### src/rtl/decode_unit.sv
// decode_unit: three-stage decoder for a PowerPC-style subset (D, B and A forms).
// Stage 1 registers the instruction, stage 2 classifies it, stage 3 formats the
// output bundle. IBM bit numbering: instruction bit k is instruction_i[31-k],
// body bit k is bodyOut[83-k], so the 64-bit immediate sits in bodyOut[63:0].
// Optional macro DECODE_UNIT_TRACE_EN: prints each valid output (simulation only).
module decode_unit #(
    parameter int addressWidth            = 64,
    parameter int instructionWidth        = 32,
    parameter int PidSize                 = 20,
    parameter int TidSize                 = 16,
    parameter int instructionCounterWidth = 64,
    parameter int instMinIdWidth          = 7,
    parameter int opcodeSize              = 12,
    parameter int regAccessPatternSize    = 2,
    parameter int funcUnitCodeSize        = 3
) (
    input  logic                               clock_i,
    input  logic                               reset_i,
    input  logic                               enable_i,
    input  logic                               stall_i,
    input  logic [instructionWidth-1:0]        instruction_i,
    input  logic [addressWidth-1:0]            instructionAddress_i,
    input  logic                               is64Bit_i,
    input  logic [PidSize-1:0]                 instructionPid_i,
    input  logic [TidSize-1:0]                 instructionTid_i,
    input  logic [instructionCounterWidth-1:0] instructionMajId_i,
    output logic                               enableOut,
    output logic [24:0]                        instFormat_o,
    output logic [opcodeSize-1:0]              opcodeOut,
    output logic [addressWidth-1:0]            addressOut,
    output logic                               is64BitOut,
    output logic [PidSize-1:0]                 pidOut,
    output logic [TidSize-1:0]                 tidOut,
    output logic [instructionCounterWidth-1:0] majIDOut,
    output logic [instMinIdWidth-1:0]          minIDOut,
    output logic [funcUnitCodeSize-1:0]        funcUnitTypeOut,
    output logic [regAccessPatternSize-1:0]    op1rwOut,
    output logic [regAccessPatternSize-1:0]    op2rwOut,
    output logic [regAccessPatternSize-1:0]    op3rwOut,
    output logic [regAccessPatternSize-1:0]    op4rwOut,
    output logic                               op1IsRegOut,
    output logic                               op2IsRegOut,
    output logic                               op3IsRegOut,
    output logic                               op4IsRegOut,
    output logic [83:0]                        bodyOut
);

    localparam logic [1:0] KIND_D = 2'd0;
    localparam logic [1:0] KIND_B = 2'd1;
    localparam logic [1:0] KIND_A = 2'd2;

    localparam logic [24:0] FMT_B = 25'd2;
    localparam logic [24:0] FMT_D = 25'd32;
    localparam logic [24:0] FMT_A = 25'd512;

    localparam logic [funcUnitCodeSize-1:0] UNIT_INT = 'd0;
    localparam logic [funcUnitCodeSize-1:0] UNIT_LS  = 'd1;
    localparam logic [funcUnitCodeSize-1:0] UNIT_BR  = 'd2;
    localparam logic [funcUnitCodeSize-1:0] UNIT_FP  = 'd3;

    localparam logic [regAccessPatternSize-1:0] ACC_R = 'd1;
    localparam logic [regAccessPatternSize-1:0] ACC_W = 'd2;

    // ---------------- stage 1 ----------------
    logic                               r1_valid;
    logic [instructionWidth-1:0]        r1_instr;
    logic [addressWidth-1:0]            r1_addr;
    logic                               r1_is64;
    logic [PidSize-1:0]                 r1_pid;
    logic [TidSize-1:0]                 r1_tid;
    logic [instructionCounterWidth-1:0] r1_maj;

    // Capture the incoming instruction and its sideband unless stalled
    always_ff @(posedge clock_i or negedge reset_i) begin
        if (!reset_i) begin
            r1_valid <= 1'b0;
            r1_instr <= '0;
            r1_addr  <= '0;
            r1_is64  <= 1'b0;
            r1_pid   <= '0;
            r1_tid   <= '0;
            r1_maj   <= '0;
        end else if (!stall_i) begin
            r1_valid <= enable_i;
            r1_instr <= instruction_i;
            r1_addr  <= instructionAddress_i;
            r1_is64  <= is64Bit_i;
            r1_pid   <= instructionPid_i;
            r1_tid   <= instructionTid_i;
            r1_maj   <= instructionMajId_i;
        end
    end

    // ---------------- stage 2 ----------------
    logic [5:0] w_primary;
    logic [4:0] w_xop;
    assign w_primary = r1_instr[31:26];
    assign w_xop     = r1_instr[5:1];

    logic w_is_d, w_is_b, w_is_a, w_xop_fp, w_op1_read, w_zext;

    // Match the stage-1 instruction against the supported encodings
    always_comb begin
        w_xop_fp   = w_xop inside {5'd18, 5'd20, 5'd21, 5'd22, 5'd24, 5'd25,
                                   5'd26, 5'd28, 5'd29, 5'd30, 5'd31};
        w_is_d     = w_primary inside {6'd2, 6'd3, 6'd7, 6'd8, [6'd10:6'd15],
                                       [6'd24:6'd29], [6'd32:6'd55]};
        w_is_b     = (w_primary == 6'd16);
        w_is_a     = ((w_primary == 6'd59) && w_xop_fp) ||
                     ((w_primary == 6'd63) && (w_xop_fp || (w_xop == 5'd23))) ||
                     ((w_primary == 6'd31) && (w_xop == 5'd15));
        // traps, compares and stores only read their first register
        w_op1_read = w_primary inside {6'd2, 6'd3, 6'd10, 6'd11, [6'd36:6'd39],
                                       6'd44, 6'd45, 6'd47, [6'd52:6'd55]};
        // logical immediates are unsigned
        w_zext     = w_primary inside {[6'd24:6'd29]};
    end

    logic [1:0]                  w_kind;
    logic [funcUnitCodeSize-1:0] w_unit;
    logic                        w_supported;

    // Pick the instruction form and functional unit
    always_comb begin
        w_supported = 1'b1;
        w_kind      = KIND_D;
        w_unit      = UNIT_INT;
        if (w_is_d) begin
            w_kind = KIND_D;
            w_unit = w_primary[5] ? UNIT_LS : UNIT_INT;
        end else if (w_is_b) begin
            w_kind = KIND_B;
            w_unit = UNIT_BR;
        end else if (w_is_a) begin
            w_kind = KIND_A;
            w_unit = (w_primary == 6'd31) ? UNIT_INT : UNIT_FP;
        end else begin
            w_supported = 1'b0;
        end
    end

    logic                               r2_valid;
    logic [1:0]                         r2_kind;
    logic [funcUnitCodeSize-1:0]        r2_unit;
    logic                               r2_op1_read;
    logic                               r2_zext;
    logic [instructionWidth-1:0]        r2_instr;
    logic [addressWidth-1:0]            r2_addr;
    logic                               r2_is64;
    logic [PidSize-1:0]                 r2_pid;
    logic [TidSize-1:0]                 r2_tid;
    logic [instructionCounterWidth-1:0] r2_maj;

    // Register the classification; unsupported encodings become bubbles here
    always_ff @(posedge clock_i or negedge reset_i) begin
        if (!reset_i) begin
            r2_valid    <= 1'b0;
            r2_kind     <= KIND_D;
            r2_unit     <= UNIT_INT;
            r2_op1_read <= 1'b0;
            r2_zext     <= 1'b0;
            r2_instr    <= '0;
            r2_addr     <= '0;
            r2_is64     <= 1'b0;
            r2_pid      <= '0;
            r2_tid      <= '0;
            r2_maj      <= '0;
        end else if (!stall_i) begin
            r2_valid    <= r1_valid && w_supported;
            r2_kind     <= w_kind;
            r2_unit     <= w_unit;
            r2_op1_read <= w_op1_read;
            r2_zext     <= w_zext;
            r2_instr    <= r1_instr;
            r2_addr     <= r1_addr;
            r2_is64     <= r1_is64;
            r2_pid      <= r1_pid;
            r2_tid      <= r1_tid;
            r2_maj      <= r1_maj;
        end
    end

    // ---------------- stage 3 ----------------
    logic                            w_en;
    logic [24:0]                     w_fmt;
    logic [opcodeSize-1:0]           w_opc;
    logic [funcUnitCodeSize-1:0]     w_unit_o;
    logic [regAccessPatternSize-1:0] w_rw1, w_rw2, w_rw3, w_rw4;
    logic                            w_reg1, w_reg2, w_reg3, w_reg4;
    logic [83:0]                     w_body;

    // Build the output bundle; branch fields are CR/immediate, not GPR operands
    always_comb begin
        w_en     = 1'b0;
        w_fmt    = '0;
        w_opc    = '0;
        w_unit_o = '0;
        w_rw1    = '0;
        w_rw2    = '0;
        w_rw3    = '0;
        w_rw4    = '0;
        w_reg1   = 1'b0;
        w_reg2   = 1'b0;
        w_reg3   = 1'b0;
        w_reg4   = 1'b0;
        w_body   = '0;
        if (r2_valid) begin
            w_en           = 1'b1;
            w_unit_o       = r2_unit;
            w_body[83:79]  = r2_instr[25:21];
            w_body[78:74]  = r2_instr[20:16];
            case (r2_kind)
                KIND_D: begin
                    w_fmt         = FMT_D;
                    w_opc         = {r2_instr[31:26], 6'b0};
                    w_body[63:0]  = r2_zext ? {48'b0, r2_instr[15:0]}
                                            : {{48{r2_instr[15]}}, r2_instr[15:0]};
                    w_rw1         = r2_op1_read ? ACC_R : ACC_W;
                    w_reg1        = 1'b1;
                    w_rw2         = ACC_R;
                    w_reg2        = 1'b1;
                    w_rw3         = ACC_R;
                end
                KIND_B: begin
                    w_fmt         = FMT_B;
                    w_opc         = {r2_instr[31:26], 6'b0};
                    w_body[73]    = r2_instr[1];
                    w_body[72]    = r2_instr[0];
                    w_body[63:0]  = {{48{r2_instr[15]}}, r2_instr[15:2], 2'b00};
                end
                default: begin
                    w_fmt         = FMT_A;
                    w_opc         = {r2_instr[31:26], 1'b0, r2_instr[5:1]};
                    w_body[73:69] = r2_instr[15:11];
                    w_body[68:64] = r2_instr[10:6];
                    w_body[63]    = r2_instr[0];
                    w_rw1         = ACC_W;
                    w_reg1        = 1'b1;
                    w_rw2         = ACC_R;
                    w_reg2        = 1'b1;
                    w_rw3         = ACC_R;
                    w_reg3        = 1'b1;
                    w_rw4         = ACC_R;
                    // isel's fourth operand is a CR bit index
                    w_reg4        = (r2_instr[31:26] != 6'd31);
                end
            endcase
        end
    end

    // Output register; bubbles drive every field to zero
    always_ff @(posedge clock_i or negedge reset_i) begin
        if (!reset_i) begin
            enableOut       <= 1'b0;
            instFormat_o    <= '0;
            opcodeOut       <= '0;
            addressOut      <= '0;
            is64BitOut      <= 1'b0;
            pidOut          <= '0;
            tidOut          <= '0;
            majIDOut        <= '0;
            funcUnitTypeOut <= '0;
            op1rwOut        <= '0;
            op2rwOut        <= '0;
            op3rwOut        <= '0;
            op4rwOut        <= '0;
            op1IsRegOut     <= 1'b0;
            op2IsRegOut     <= 1'b0;
            op3IsRegOut     <= 1'b0;
            op4IsRegOut     <= 1'b0;
            bodyOut         <= '0;
        end else if (!stall_i) begin
            enableOut       <= w_en;
            instFormat_o    <= w_fmt;
            opcodeOut       <= w_opc;
            addressOut      <= r2_valid ? r2_addr : '0;
            is64BitOut      <= r2_valid && r2_is64;
            pidOut          <= r2_valid ? r2_pid : '0;
            tidOut          <= r2_valid ? r2_tid : '0;
            majIDOut        <= r2_valid ? r2_maj : '0;
            funcUnitTypeOut <= w_unit_o;
            op1rwOut        <= w_rw1;
            op2rwOut        <= w_rw2;
            op3rwOut        <= w_rw3;
            op4rwOut        <= w_rw4;
            op1IsRegOut     <= w_reg1;
            op2IsRegOut     <= w_reg2;
            op3IsRegOut     <= w_reg3;
            op4IsRegOut     <= w_reg4;
            bodyOut         <= w_body;
        end
    end

    assign minIDOut = '0;

`ifdef DECODE_UNIT_TRACE_EN
    // Simulation trace of every valid output bundle
    always @(posedge clock_i) begin
        if (enableOut)
            $display("decode_unit: maj=%0d addr=%h fmt=%0d opc=%h",
                     majIDOut, addressOut, instFormat_o, opcodeOut);
    end
`else
    // trace disabled: no print logic
`endif

endmodule

### config.mk
export PLATFORM = asap7
export DESIGN_NAME = decode_unit
export DESIGN_NICKNAME = d
export VERILOG_FILES = /design/src/rtl/decode_unit.sv
export SDC_FILE = /design/constraint.sdc
export NUM_CORES = 1
export LEC_CHECK = 0
export CAP_MARGIN = 10
export CORE_UTILIZATION = 60
export CORNER = BC
export DETAILED_ROUTE_END_ITERATION = 6
export DONT_BUFFER_PORTS = 1
export PLACE_DENSITY = 0.82
export SLEW_MARGIN = 40
export SYNTH_ARGS = -nofsm -noshare
export SYNTH_HDL_FRONTEND = slang
export SYNTH_SLANG_ARGS = --single-unit
export TNS_END_PERCENT = 50
### constraint.sdc
# times in ps, capacitances in fF
create_clock -name clock_i -period 208 [get_ports clock_i]
set_input_delay 10.4 -clock clock_i [delete_from_list [all_inputs] [get_ports clock_i]]
set_output_delay 10.4 -clock clock_i [all_outputs]
set_load 3 [all_outputs]
### asap7_excerpts/config.mk
# From asap7/config.mk (excerpt)
# The design's config.mk overrides what is set with ?=.
export DONT_USE_CELLS          = *x1p*_ASAP7* *xp*_ASAP7*
export DONT_USE_CELLS          += SDF* ICG*
export IO_PLACER_H             ?= M4
export IO_PLACER_V             ?= M5
export MIN_ROUTING_LAYER       ?= M2
export MIN_CLK_ROUTING_LAYER   ?= M4
export MAX_ROUTING_LAYER       ?= M7
### asap7_excerpts/tech.lef
# From asap7/lef/asap7_tech_1x_201209.lef (excerpt)
LAYER M2
  TYPE ROUTING ;
  DIRECTION HORIZONTAL ;
  WIDTH 0.018 ;
  PITCH 0.045 0.036 ;
END M2
LAYER M3
  TYPE ROUTING ;
  DIRECTION VERTICAL ;
  PITCH 0.036 ;
  WIDTH 0.018 ;
END M3
LAYER M4
  TYPE ROUTING ;
  DIRECTION HORIZONTAL ;
  PITCH 0.048 ;
  WIDTH 0.024 ;
END M4
LAYER M5
  TYPE ROUTING ;
  DIRECTION VERTICAL ;
  PITCH 0.048 ;
  WIDTH 0.024 ;
END M5
LAYER M6
  TYPE ROUTING ;
  DIRECTION HORIZONTAL ;
  PITCH 0.064 ;
  WIDTH 0.032 ;
END M6
LAYER M7
  TYPE ROUTING ;
  DIRECTION VERTICAL ;
  PITCH 0.064 ;
  WIDTH 0.032 ;
  TYPE ROUTING ;
  DIRECTION VERTICAL ;
END M7
# From asap7/lef/asap7sc7p5t_28_R_1x_220121a.lef (excerpt)
SITE asap7sc7p5t
  CLASS CORE ;
  SIZE 0.054 BY 0.270 ;
END asap7sc7p5t
### asap7_excerpts/setRC.tcl
# From asap7/setRC.tcl (excerpt)
# Resistance in kohm and capacitance in fF, per um of wire. Final timing uses extracted values instead.
set_layer_rc -layer M2 -resistance 4.62311E-02 -capacitance 1.84542E-01
set_layer_rc -layer M3 -resistance 3.63251E-02 -capacitance 1.53955E-01
set_layer_rc -layer M4 -resistance 2.03083E-02 -capacitance 1.89434E-01
set_layer_rc -layer M5 -resistance 1.93005E-02 -capacitance 1.71593E-01
set_layer_rc -layer M6 -resistance 1.18619E-02 -capacitance 1.76146E-01
set_layer_rc -layer M7 -resistance 1.25311E-02 -capacitance 1.47030E-01
set_wire_rc -signal -resistance 3.23151E-02 -capacitance 1.73323E-01
set_wire_rc -clock -resistance 5.13971E-02 -capacitance 1.44549E-01
### asap7_excerpts/cells.lib
/* Excerpt of the cell library that the flow read, with its values unchanged. Cells: for some kinds
   of gate, the type with the most total area after synthesis of run 1. Some cells of the worst
   setup path after layout of run 1 are included. Some of that path's arcs have their delay table,
   in full. Units and nominal conditions, the same in each file, are given once. Everything else is
   left out. */
/* asap7/lib/NLDM/asap7sc7p5t_AO_RVT_FF_nldm_211120.lib.gz */
library (asap7sc7p5t_AO_RVT_FF_nldm_211120) {
  delay_model : table_lookup;
  capacitive_load_unit (1,ff);
  leakage_power_unit : "1pW";
  time_unit : "1ps";
  voltage_unit : "1V";
  input_threshold_pct_fall : 50;
  input_threshold_pct_rise : 50;
  nom_temperature : 0;
  nom_voltage : 0.77;
  output_threshold_pct_fall : 50;
  output_threshold_pct_rise : 50;
  slew_lower_threshold_pct_fall : 10;
  slew_lower_threshold_pct_rise : 10;
  slew_upper_threshold_pct_fall : 90;
  slew_upper_threshold_pct_rise : 90;
  operating_conditions (PVT_0P77V_0C) {
    process : 1;
    temperature : 0;
    voltage : 0.77;
  }
  cell (AO21x1_ASAP7_75t_R) {
    area : 0.08748;
    leakage_power () {
      value : 82.0151;
    }
    pin (Y) {
      direction : output;
      function : "(A1 * A2) + (B)";
    }
    pin (A1) {
      direction : input;
      capacitance : 0.620008;
    }
    pin (A2) {
      direction : input;
      capacitance : 0.634173;
    }
    pin (B) {
      direction : input;
      capacitance : 0.634463;
    }
  }
}
/* asap7/lib/NLDM/asap7sc7p5t_INVBUF_RVT_FF_nldm_220122.lib.gz */
library (asap7sc7p5t_INVBUF_RVT_FF_nldm_211120) {
  lu_table_template (delay_template_7x7_x1) {
    variable_1 : input_net_transition;
    variable_2 : total_output_net_capacitance;
  }
  cell (BUFx5_ASAP7_75t_R) {
    area : 0.11664;
    pin (Y) {
      direction : output;
      function : "A";
      timing () {
        related_pin : "A";
        timing_sense : positive_unate;
        timing_type : combinational;
        cell_rise (delay_template_7x7_x1) {
          index_1 ("5, 10, 20, 40, 80, 160, 320");
          index_2 ("2.88, 5.76, 11.52, 23.04, 46.08, 92.16, 184.32");
          values ( \
            "15.3618, 17.526, 21.1881, 27.7576, 40.3157, 65.1517, 114.68", \
            "16.8515, 19.0056, 22.6692, 29.2448, 41.8158, 66.6648, 116.196", \
            "19.9408, 22.0894, 25.7483, 32.2932, 44.8086, 69.639, 119.171", \
            "24.7163, 26.9107, 30.5722, 37.1919, 49.7592, 74.5919, 124.112", \
            "30.8946, 33.2354, 37.0514, 43.7014, 56.2041, 80.9965, 130.456", \
            "38.6636, 41.2446, 45.3116, 52.0791, 64.5951, 89.2781, 139.016", \
            "47.9828, 50.9762, 55.4495, 62.6331, 75.1085, 99.67, 149.072" \
          );
        }
      }
    }
    pin (A) {
      direction : input;
      capacitance : 0.6936;
    }
  }
  cell (INVx1_ASAP7_75t_R) {
    area : 0.04374;
    leakage_power () {
      value : 32.6162;
    }
    pin (Y) {
      direction : output;
      function : "!A";
    }
    pin (A) {
      direction : input;
      capacitance : 0.683716;
    }
  }
  cell (INVx3_ASAP7_75t_R) {
    area : 0.0729;
    pin (Y) {
      direction : output;
      function : "!A";
      timing () {
        related_pin : "A";
        timing_sense : negative_unate;
        timing_type : combinational;
        cell_rise (delay_template_7x7_x1) {
          index_1 ("5, 10, 20, 40, 80, 160, 320");
          index_2 ("1.44, 2.88, 5.76, 11.52, 23.04, 46.08, 92.16");
          values ( \
            "4.33433, 5.65107, 8.23892, 13.3623, 23.5217, 43.7981, 84.3737", \
            "5.52383, 7.24391, 9.95335, 15.153, 25.1597, 45.4934, 86.1484", \
            "7.22276, 9.47072, 13.0249, 18.538, 28.7518, 48.9035, 89.4119", \
            "9.57215, 12.661, 17.4437, 24.6843, 35.7871, 55.9873, 96.3347", \
            "12.9264, 17.0005, 23.4641, 32.9358, 47.7739, 70.1984, 110.854", \
            "17.9092, 23.2924, 31.8372, 44.9038, 64.3855, 94.2093, 139.247", \
            "25.3584, 32.4478, 43.6872, 61.1956, 87.5443, 127.245, 186.824" \
          );
        }
      }
    }
    pin (A) {
      direction : input;
      capacitance : 1.95945;
    }
  }
}
/* asap7/lib/NLDM/asap7sc7p5t_OA_RVT_FF_nldm_211120.lib.gz */
library (asap7sc7p5t_OA_RVT_FF_nldm_211120) {
  cell (OAI21x1_ASAP7_75t_R) {
    area : 0.11664;
    leakage_power () {
      value : 91.5746;
    }
    pin (Y) {
      direction : output;
      function : "(!A1 * !A2) + (!B)";
    }
    pin (A1) {
      direction : input;
      capacitance : 1.23921;
    }
    pin (A2) {
      direction : input;
      capacitance : 1.07892;
    }
    pin (B) {
      direction : input;
      capacitance : 1.37889;
    }
  }
}
/* asap7/lib/NLDM/asap7sc7p5t_SEQ_RVT_FF_nldm_220123.lib */
library (asap7sc7p5t_SEQ_RVT_FF_nldm_220123) {
  cell (DFFASRHQNx1_ASAP7_75t_R) {
    area : 0.37908;
    leakage_power () {
      value : 190.671;
    }
    pin (QN) {
      direction : output;
      function : "IQN";
    }
    pin (CLK) {
      direction : input;
      capacitance : 0.503152;
    }
    pin (D) {
      direction : input;
      capacitance : 0.623429;
    }
    pin (RESETN) {
      direction : input;
      capacitance : 0.802909;
    }
    pin (SETN) {
      direction : input;
      capacitance : 1.16446;
    }
    ff (IQN,IQNN) {
      clear : "!SETN";
      clocked_on : "CLK";
      next_state : "!D";
      preset : "!RESETN";
    }
  }
}
# Use of the excerpt's cells after synthesis of run 1
# lib_cell count total_area_um2
set synth_cell_usage {}
lappend synth_cell_usage {DFFASRHQNx1 626 237.304}
lappend synth_cell_usage {OAI21x1 185 21.578}
lappend synth_cell_usage {INVx1 430 18.808}
lappend synth_cell_usage {AO21x1 208 18.196}
lappend synth_cell_usage {{types not in the excerpt (26)} 1101 98.386}
lappend synth_cell_usage {total 2550 394.272}

# Worst setup path after layout of run 1, arc by arc
# With extracted wires. A load is pins plus wire; the timer also models wire resistance, so a delay can differ from the table's value at that load.
dict set report layout_launch {
  kind {register to output}
  launch_clk_at_ps 79.1
}
# lib_cell arc edges wire_delay_in_ps in_slew_ps output_load_fF arc_delay_ps
set layout_arcs {}
lappend layout_arcs {DFFASRHQNx1 {CLK to QN} {rise to fall} 0.0 14.9 2.04 45.9}
lappend layout_arcs {INVx3 {A to Y} {fall to rise} 0.2 22.9 5.80 12.7}
lappend layout_arcs {BUFx5 {A to Y} {rise to rise} 2.1 19.1 51.61 43.4}
dict set report layout_capture {
  arrival_time_ps 190.4
  required_time_ps 197.6
  slack_ps 7.2
}

==> results of run 1 <==
## synth_stat cells
library cell,count
OAI22x1,25
NAND2x1,203
OA21x2,202
AO21x2,1
TIEHIx1,1
AO21x1,208
AND3x1,4
AO221x1,3
INVx1,430
OR4x1,6
BUFx2,225
NAND2x2,1
OR2x2,1
OA211x2,1
TIELOx1,1
AND5x1,2
OR5x1,2
DFFASRHQNx1,626
AOI21x1,1
BUFx3,17
OR3x1,186
AO32x1,6
AND2x2,203
OAI21x1,185
NOR2x2,1
INVx2,1
NOR2x1,4
AOI22x1,1
OA222x2,2
AOI211x1,1
## repair_timing
action	4_1_cts	5_1_grt
endpoints found under the setup margin	17	17
hold endpoints to repair	1004	159
hold buffers	668	615
## power by group through the flow
stage	Sequential (uW)	Combinational (uW)	Clock (uW)
after floorplan	4480	1620	0
after global placement	4530	1770	0
after detailed placement	4540	1800	0
after CTS	4460	2190	3290
after global routing	4510	2740	3430
final	4500	2660	3340
## cell type report
type                    count  area (um^2)  share of cell area [%]
flip-flops and latches    626          237                    44.8
multi-input cells        1249          120                    22.7
repair buffers           1362          104                    19.6
tie cells                 660         28.9                    5.45
inverters                 431         19.0                    3.58
clock buffers              43         12.0                    2.26
well taps                 236         6.88                    1.30
clock inverters            14         1.94                   0.366
## metal layers
metal / track usage (%) / up-vias / routed length (um)
M7: 0 / - / 0
M3: 29.6 / 4234 / 6210
M4: 4.75 / 551 / 2050
M2: 31.4 / 17271 / 2930
M5: 3.03 / 10 / 535
M1: - / 10861 / -
M6: 0 / 0 / 6
## worst min-delay path, delay by kind of cell
kind,cells,cell delay [ps]
buf+inv,6,72
compound gates,1,13
## worst max-delay path by stage
| stage | endpoint | slack (ps) | cells after the start |
|---|---|---|---|
| floorplan | r2_valid | 39 | 5 |
| global placement | r2_valid | 30 | 5 |
| detailed placement | r2_valid | 27 | 5 |
| CTS | bodyOut[58] | 0.6 | 2 |
| global route | bodyOut[46] | 3 | 2 |
| finish | bodyOut[58] | 7 | 2 |
## kinds of logic (layout without fill, tap and decap cells)
group,Yosys count,count (layout)
flops,626,626
buf+inv,673,1850
other cells,2,660
simple gates,613,613
compound gates,636,636
## through the flow
step	hold WS, ps	total power (uW)	setup slack [ps]	std cells
finish	0.0748	10500	7.15	4621
global route	-1.24	10700	2.66	4621
CTS	-51.0	9940	0.649	4006
detailed placement	12.9	6340	27.1	3281
global placement	12.8	6310	30.4	3281
floorplan	-6.50	6100	38.9	3208
## registers in the layout (all words and copies together), names as in the netlist, 2 cells and up
| signal | flops |
|---|---|
| tidOut | 16 |
| pidOut | 20 |
| r1_addr | 64 |
| r2_addr | 64 |
| op1rwOut | 2 |
| r1_maj | 64 |
| r2_instr | 32 |
| r2_pid | 20 |
| opcodeOut | 11 |
| instFormat_o | 3 |
| r1_pid | 20 |
| funcUnitTypeOut | 2 |
| r2_maj | 64 |
| majIDOut | 64 |
| r1_instr | 32 |
| bodyOut | 38 |
| r2_tid | 16 |
| r1_tid | 16 |
| r2_kind | 2 |
| r2_unit | 2 |
| addressOut | 64 |
==> reports/metrics.yaml, run 1 <==
reg2reg_depth: 5
cts_buffers: 31
switchingPower_uw: 3510
status: "finished clean"
end_kind: "output pin"
worstSetupStartpoint: "bodyOut[62]"
p_leak_uw: 0.238
crit_type: "reg2out"
synth_area_um2: 394
yosysWarnings: 1
drc: 0
final_cell_mix: "BUFx2, DFFASRHQNx1, TIEHIx1"
num_antenna_cells: 0
finalMaxSlewViolations: 0
r2r_start: "r1_instr[26]"
min_path_cells: 7
worstMarginPinSlew_ps: 204
final_common_cell: "BUFx2"
clkLatencyLatePin_ps: 81
synth_cells: 2550
drt_pass1_iterations: 4
max-vdd-ir-drop_v: 0.00984
clock_skew_ps: 11.3
power.internal_uw: 6990
finish.utilization_pct: 81.6
fill_cells: 1713
nets: 4562
synthTopCellsByArea: "DFFASRHQNx1, OAI21x1, OA21x2, INVx1, AO21x1"
gp_congestion: 0.599
power_frac_comb_pct: 25.4
path_clk_slew_ps: 23
drt_iter0_drc: 1159
rsz0062_at_grt: "no"
max_freq_ghz: 4.98
synth_xor_area_share_pct: 0
synth_comb_area_leader: "compound AO/OA/AOI/OAI gates"
yosysUniqueCellTypes: 30
fin_area_um2: 530
min_path_type: "in2reg"
h-tree-depth: 1
path_cells: "INVx3 -> BUFx5"
crit_arrival_ps: 190
core_um2: 650
min_to: "r1_instr[21]"
pwr-share-seq_pct: 42.8
drive_gt1_share_pct: 41.8
critPathSlowestCell: "DFFASRHQNx1"
synth_simple_gate_area_share_pct: 13.7
wl_mm: 11.7
min_period_ps: 201
cts_root_buf: "BUFx8"
synth_compound_area_share_pct: 16.8
rows: 94
cts_tree: "built"
grt_max_degree: 90
cts.sinks: 626
required_ps: 198
finalSetupTns_ps: 0
clkPwrFrac_pct: 31.8
cpPeakStageDelay_ps: 46
synth.avg_cell_area_um2: 0.155
fp.dieW_um: 27.6
track_usage_pct: 14.0
yosys.area.top_type: "DFFASRHQNx1"
hold_viol_final: 0
cp-start-kind: "flop"
grt_overflow: 0
cp_top_family: "buffers and inverters"
die_y_um: 27.6
yosysSeqAreaShare_pct: 60.2
wire_per_inst_um: 2.54
worstHoldStart: "instruction_i[21]"
via_per_inst: 7.13
maxSlewHeadroom_pct: 36.1
synth_seq_cells: 626
setup_viol: 0
netlist.area_leader.share_pct: 60.2
r2r-end: "r2_kind[1]"
ant_nets: 0
num_io_pins: 510
r2r_setup_slack_ps: 10
cp_max_fo: 17
syn_to_final_growth_pct: 34.4
via_count: 32927
synth_adder_area_share_pct: 0
first_global_vias: 25663
dieArea_um2: 764
fin_crit_sh_pct: 96.6
place_area_um2: 422
dp_hpwl_mm: 5.49
post_cts.repair.setup_buffers: 0
max_cap_violations: 0
ctsLongestPathBuffers: 3
grt_pass1_wl_mm: 14.0
io_buffers: 0
powerDensity_nw_per_um2: 19800
crit_buf_inv: 2
p_sw_share_pct: 33.4
start_util_pct: 60.7
Power figures use the tool's default switching activity.
==> run 2: changes to the inputs <==
Settings changed: GPL_TIMING_DRIVEN from default to 0.
==> reports/metrics.yaml, run 2 (synthesized netlist as in run 1, its figures left out) <==
crit_type: "in2async"  # was reg2out
cp-start-kind: "primary input"  # was flop
r2r_setup_slack_ps: 10  # about the same
required_ps: 303  # was 198 ps
crit_arrival_ps: 315  # was 190 ps
violations: "negative hold slack, negative setup slack"
fill_cells: 1924  # was 1713
finalWorstSetupSlack_ps: -11.8  # was 7.15 ps
finish.utilization_pct: 82.9  # was 81.6%
powerDensity_nw_per_um2: 19400  # was 19800 nW/um^2
drt_iter0_drc: 924  # was 1159
min_period_ps: 220  # was 201 ps
setup_viol: 72  # was 0
worstHoldStart: "instructionMajId_i[19]"  # was instruction_i[21]
p_leak_uw: 0.243  # was 0.238 uW
reg2reg_depth: 5  # unchanged
wl_mm: 11.9  # was 11.7 mm
finalSetupTns_ps: -375  # was 0 ps
ant_nets: 0  # unchanged
syn_to_final_growth_pct: 36.6  # was 34.4%
finalMaxSlewViolations: 0  # unchanged
cts.sinks: 626  # unchanged
io_buffers: 0  # unchanged
worstMarginPinSlew_ps: 300  # was 204 ps
status: "finished, violations left"  # was finished clean
grt_overflow: 0  # unchanged
min_path_cells: 7  # unchanged
max_cap_violations: 0  # unchanged
path_clk_slew_ps: 28  # was 23 ps
h-tree-depth: 1  # unchanged
fin_crit_sh_pct: 106  # was 96.6%
maxSlewHeadroom_pct: 6.36  # was 36.1%
max_freq_ghz: 4.55  # was 4.98 GHz
cts_buffers: 31  # unchanged
via_per_inst: 7.01  # was 7.13
dieArea_um2: 764  # unchanged
ctsLongestPathBuffers: 3  # unchanged
final_common_cell: "BUFx2"  # unchanged
max-vdd-ir-drop_v: 0.00921  # was 0.00984 V
min_path_type: "in2reg"  # unchanged
grt_max_degree: 175  # was 90
num_io_pins: 510  # unchanged
die_y_um: 27.6  # unchanged
r2r-end: "r2_valid"  # was r2_kind[1]
gp_congestion: 0.599  # unchanged
track_usage_pct: 14.9  # was 14.0%
wire_per_inst_um: 2.51  # was 2.54 um
fp.dieW_um: 27.6  # unchanged
rsz0062_at_grt: "yes"  # was no
drc: 0  # unchanged
end_kind: "asynchronous set/reset pin"  # was output pin
holdWs_ps: -3.70  # was 0.0748 ps
cts_root_buf: "BUFx8"  # unchanged
dp_hpwl_mm: 6.25  # was 5.49 mm
via_count: 33391  # was 32.9k
clock_skew_ps: 13.9  # was 11.3 ps
final_cell_mix: "BUFx2, DFFASRHQNx1, TIEHIx1"  # unchanged
hold_viol_final: 7  # was 0
drt_pass1_iterations: 6  # was 4
clkLatencyLatePin_ps: 87  # was 81 ps
nets: 4705  # was 4562
drive_gt1_share_pct: 43.6  # was 41.8%
cp_max_fo: 124  # was 17
min_to: "r1_maj[19]"  # was r1_instr[21]
core_um2: 650  # unchanged
cts_tree: "built"  # unchanged
num_antenna_cells: 0  # unchanged
rows: 94  # unchanged
grt_pass1_wl_mm: 14.7  # was 14.0 mm
start_util_pct: 60.7  # unchanged
r2r_start: "r1_instr[26]"  # unchanged
first_global_vias: 26648  # was 25.7k
## run 2: cell types whose count changed in the layout (fill, tap and decap cells not counted), sizes merged
cell / previous run / this run
BUF: 1405 / 1551
INV: 442 / 438
CKINVDC: 3 / 1
## run 2: repair_timing
item / in CTS / in global routing
gates cloned: 0 / 1
hold buffers: 703 / 548
resized for setup: 2 / 1
setup buffers: 0 / 2
endpoints found under the setup margin: 46 / 153
endpoints found under the hold margin: 586 / 153
## run 2: layer usage
metal	track usage (%)	wire (um)
M7	0	3
M6	0	8
M5	3.64	631
M4	5.11	2030
M3	31.7	6200
M2	32.8	3060
## run 2: critical path: stages
cell and delay [ps]:
BUFx2 11, BUFx2 12, BUFx2 12, BUFx2 13, BUFx2 14, BUFx2 19
BUFx24 22, BUFx24 23, BUFx24 42, BUFx24 25
## run 2: area by class of cell
class | count | area [um^2] | area share, %
sequential | 626 | 237 | 44.1
multi-input combinational | 1249 | 120 | 22.3
timing repair buffer | 1263 | 95.6 | 17.8
tie | 660 | 28.9 | 5.36
inverter | 431 | 18.9 | 3.52
buffer | 242 | 17.9 | 3.32
clock buffer | 46 | 11.8 | 2.19
tap | 236 | 6.88 | 1.28
clock inverter | 8 | 0.933 | 0.173
## run 2: worst max-delay path by stage
stage	from	to	slack [ps]	cells past startpoint
after floorplan	r1_instr[26]	r2_valid	39	5
after global placement	r1_instr[26]	r2_valid	25	5
after detailed placement	r1_instr[26]	r2_valid	23	5
after CTS	bodyOut[62]	bodyOut[22]	0.3	2
after global routing	bodyOut[62]	bodyOut[42]	-8	2
final	reset_i	r2_pid[5]	-12	10
## run 2: stage by stage
| step | setup WS, ps | cells | area (um^2) | total power, uW |
|---|---|---|---|---|
| 2_1_floorplan | 38.9 | 3208 | 423 | 6100 |
| 3_3_place_gp | 25.0 | 3444 | 430 | 6310 |
| 3_5_place_dp | 22.7 | 3448 | 432 | 6420 |
| 4_1_cts | 0.333 | 4205 | 496 | 9910 |
| 5_1_grt | -7.97 | 4761 | 538 | 10600 |
| 6_report | -11.8 | 4761 | 538 | 10400 |
## run 2: power by group
part           internal, uW  switching [uW]
logic                  1270            1470
registers              4090             391
clock network          1620            1590
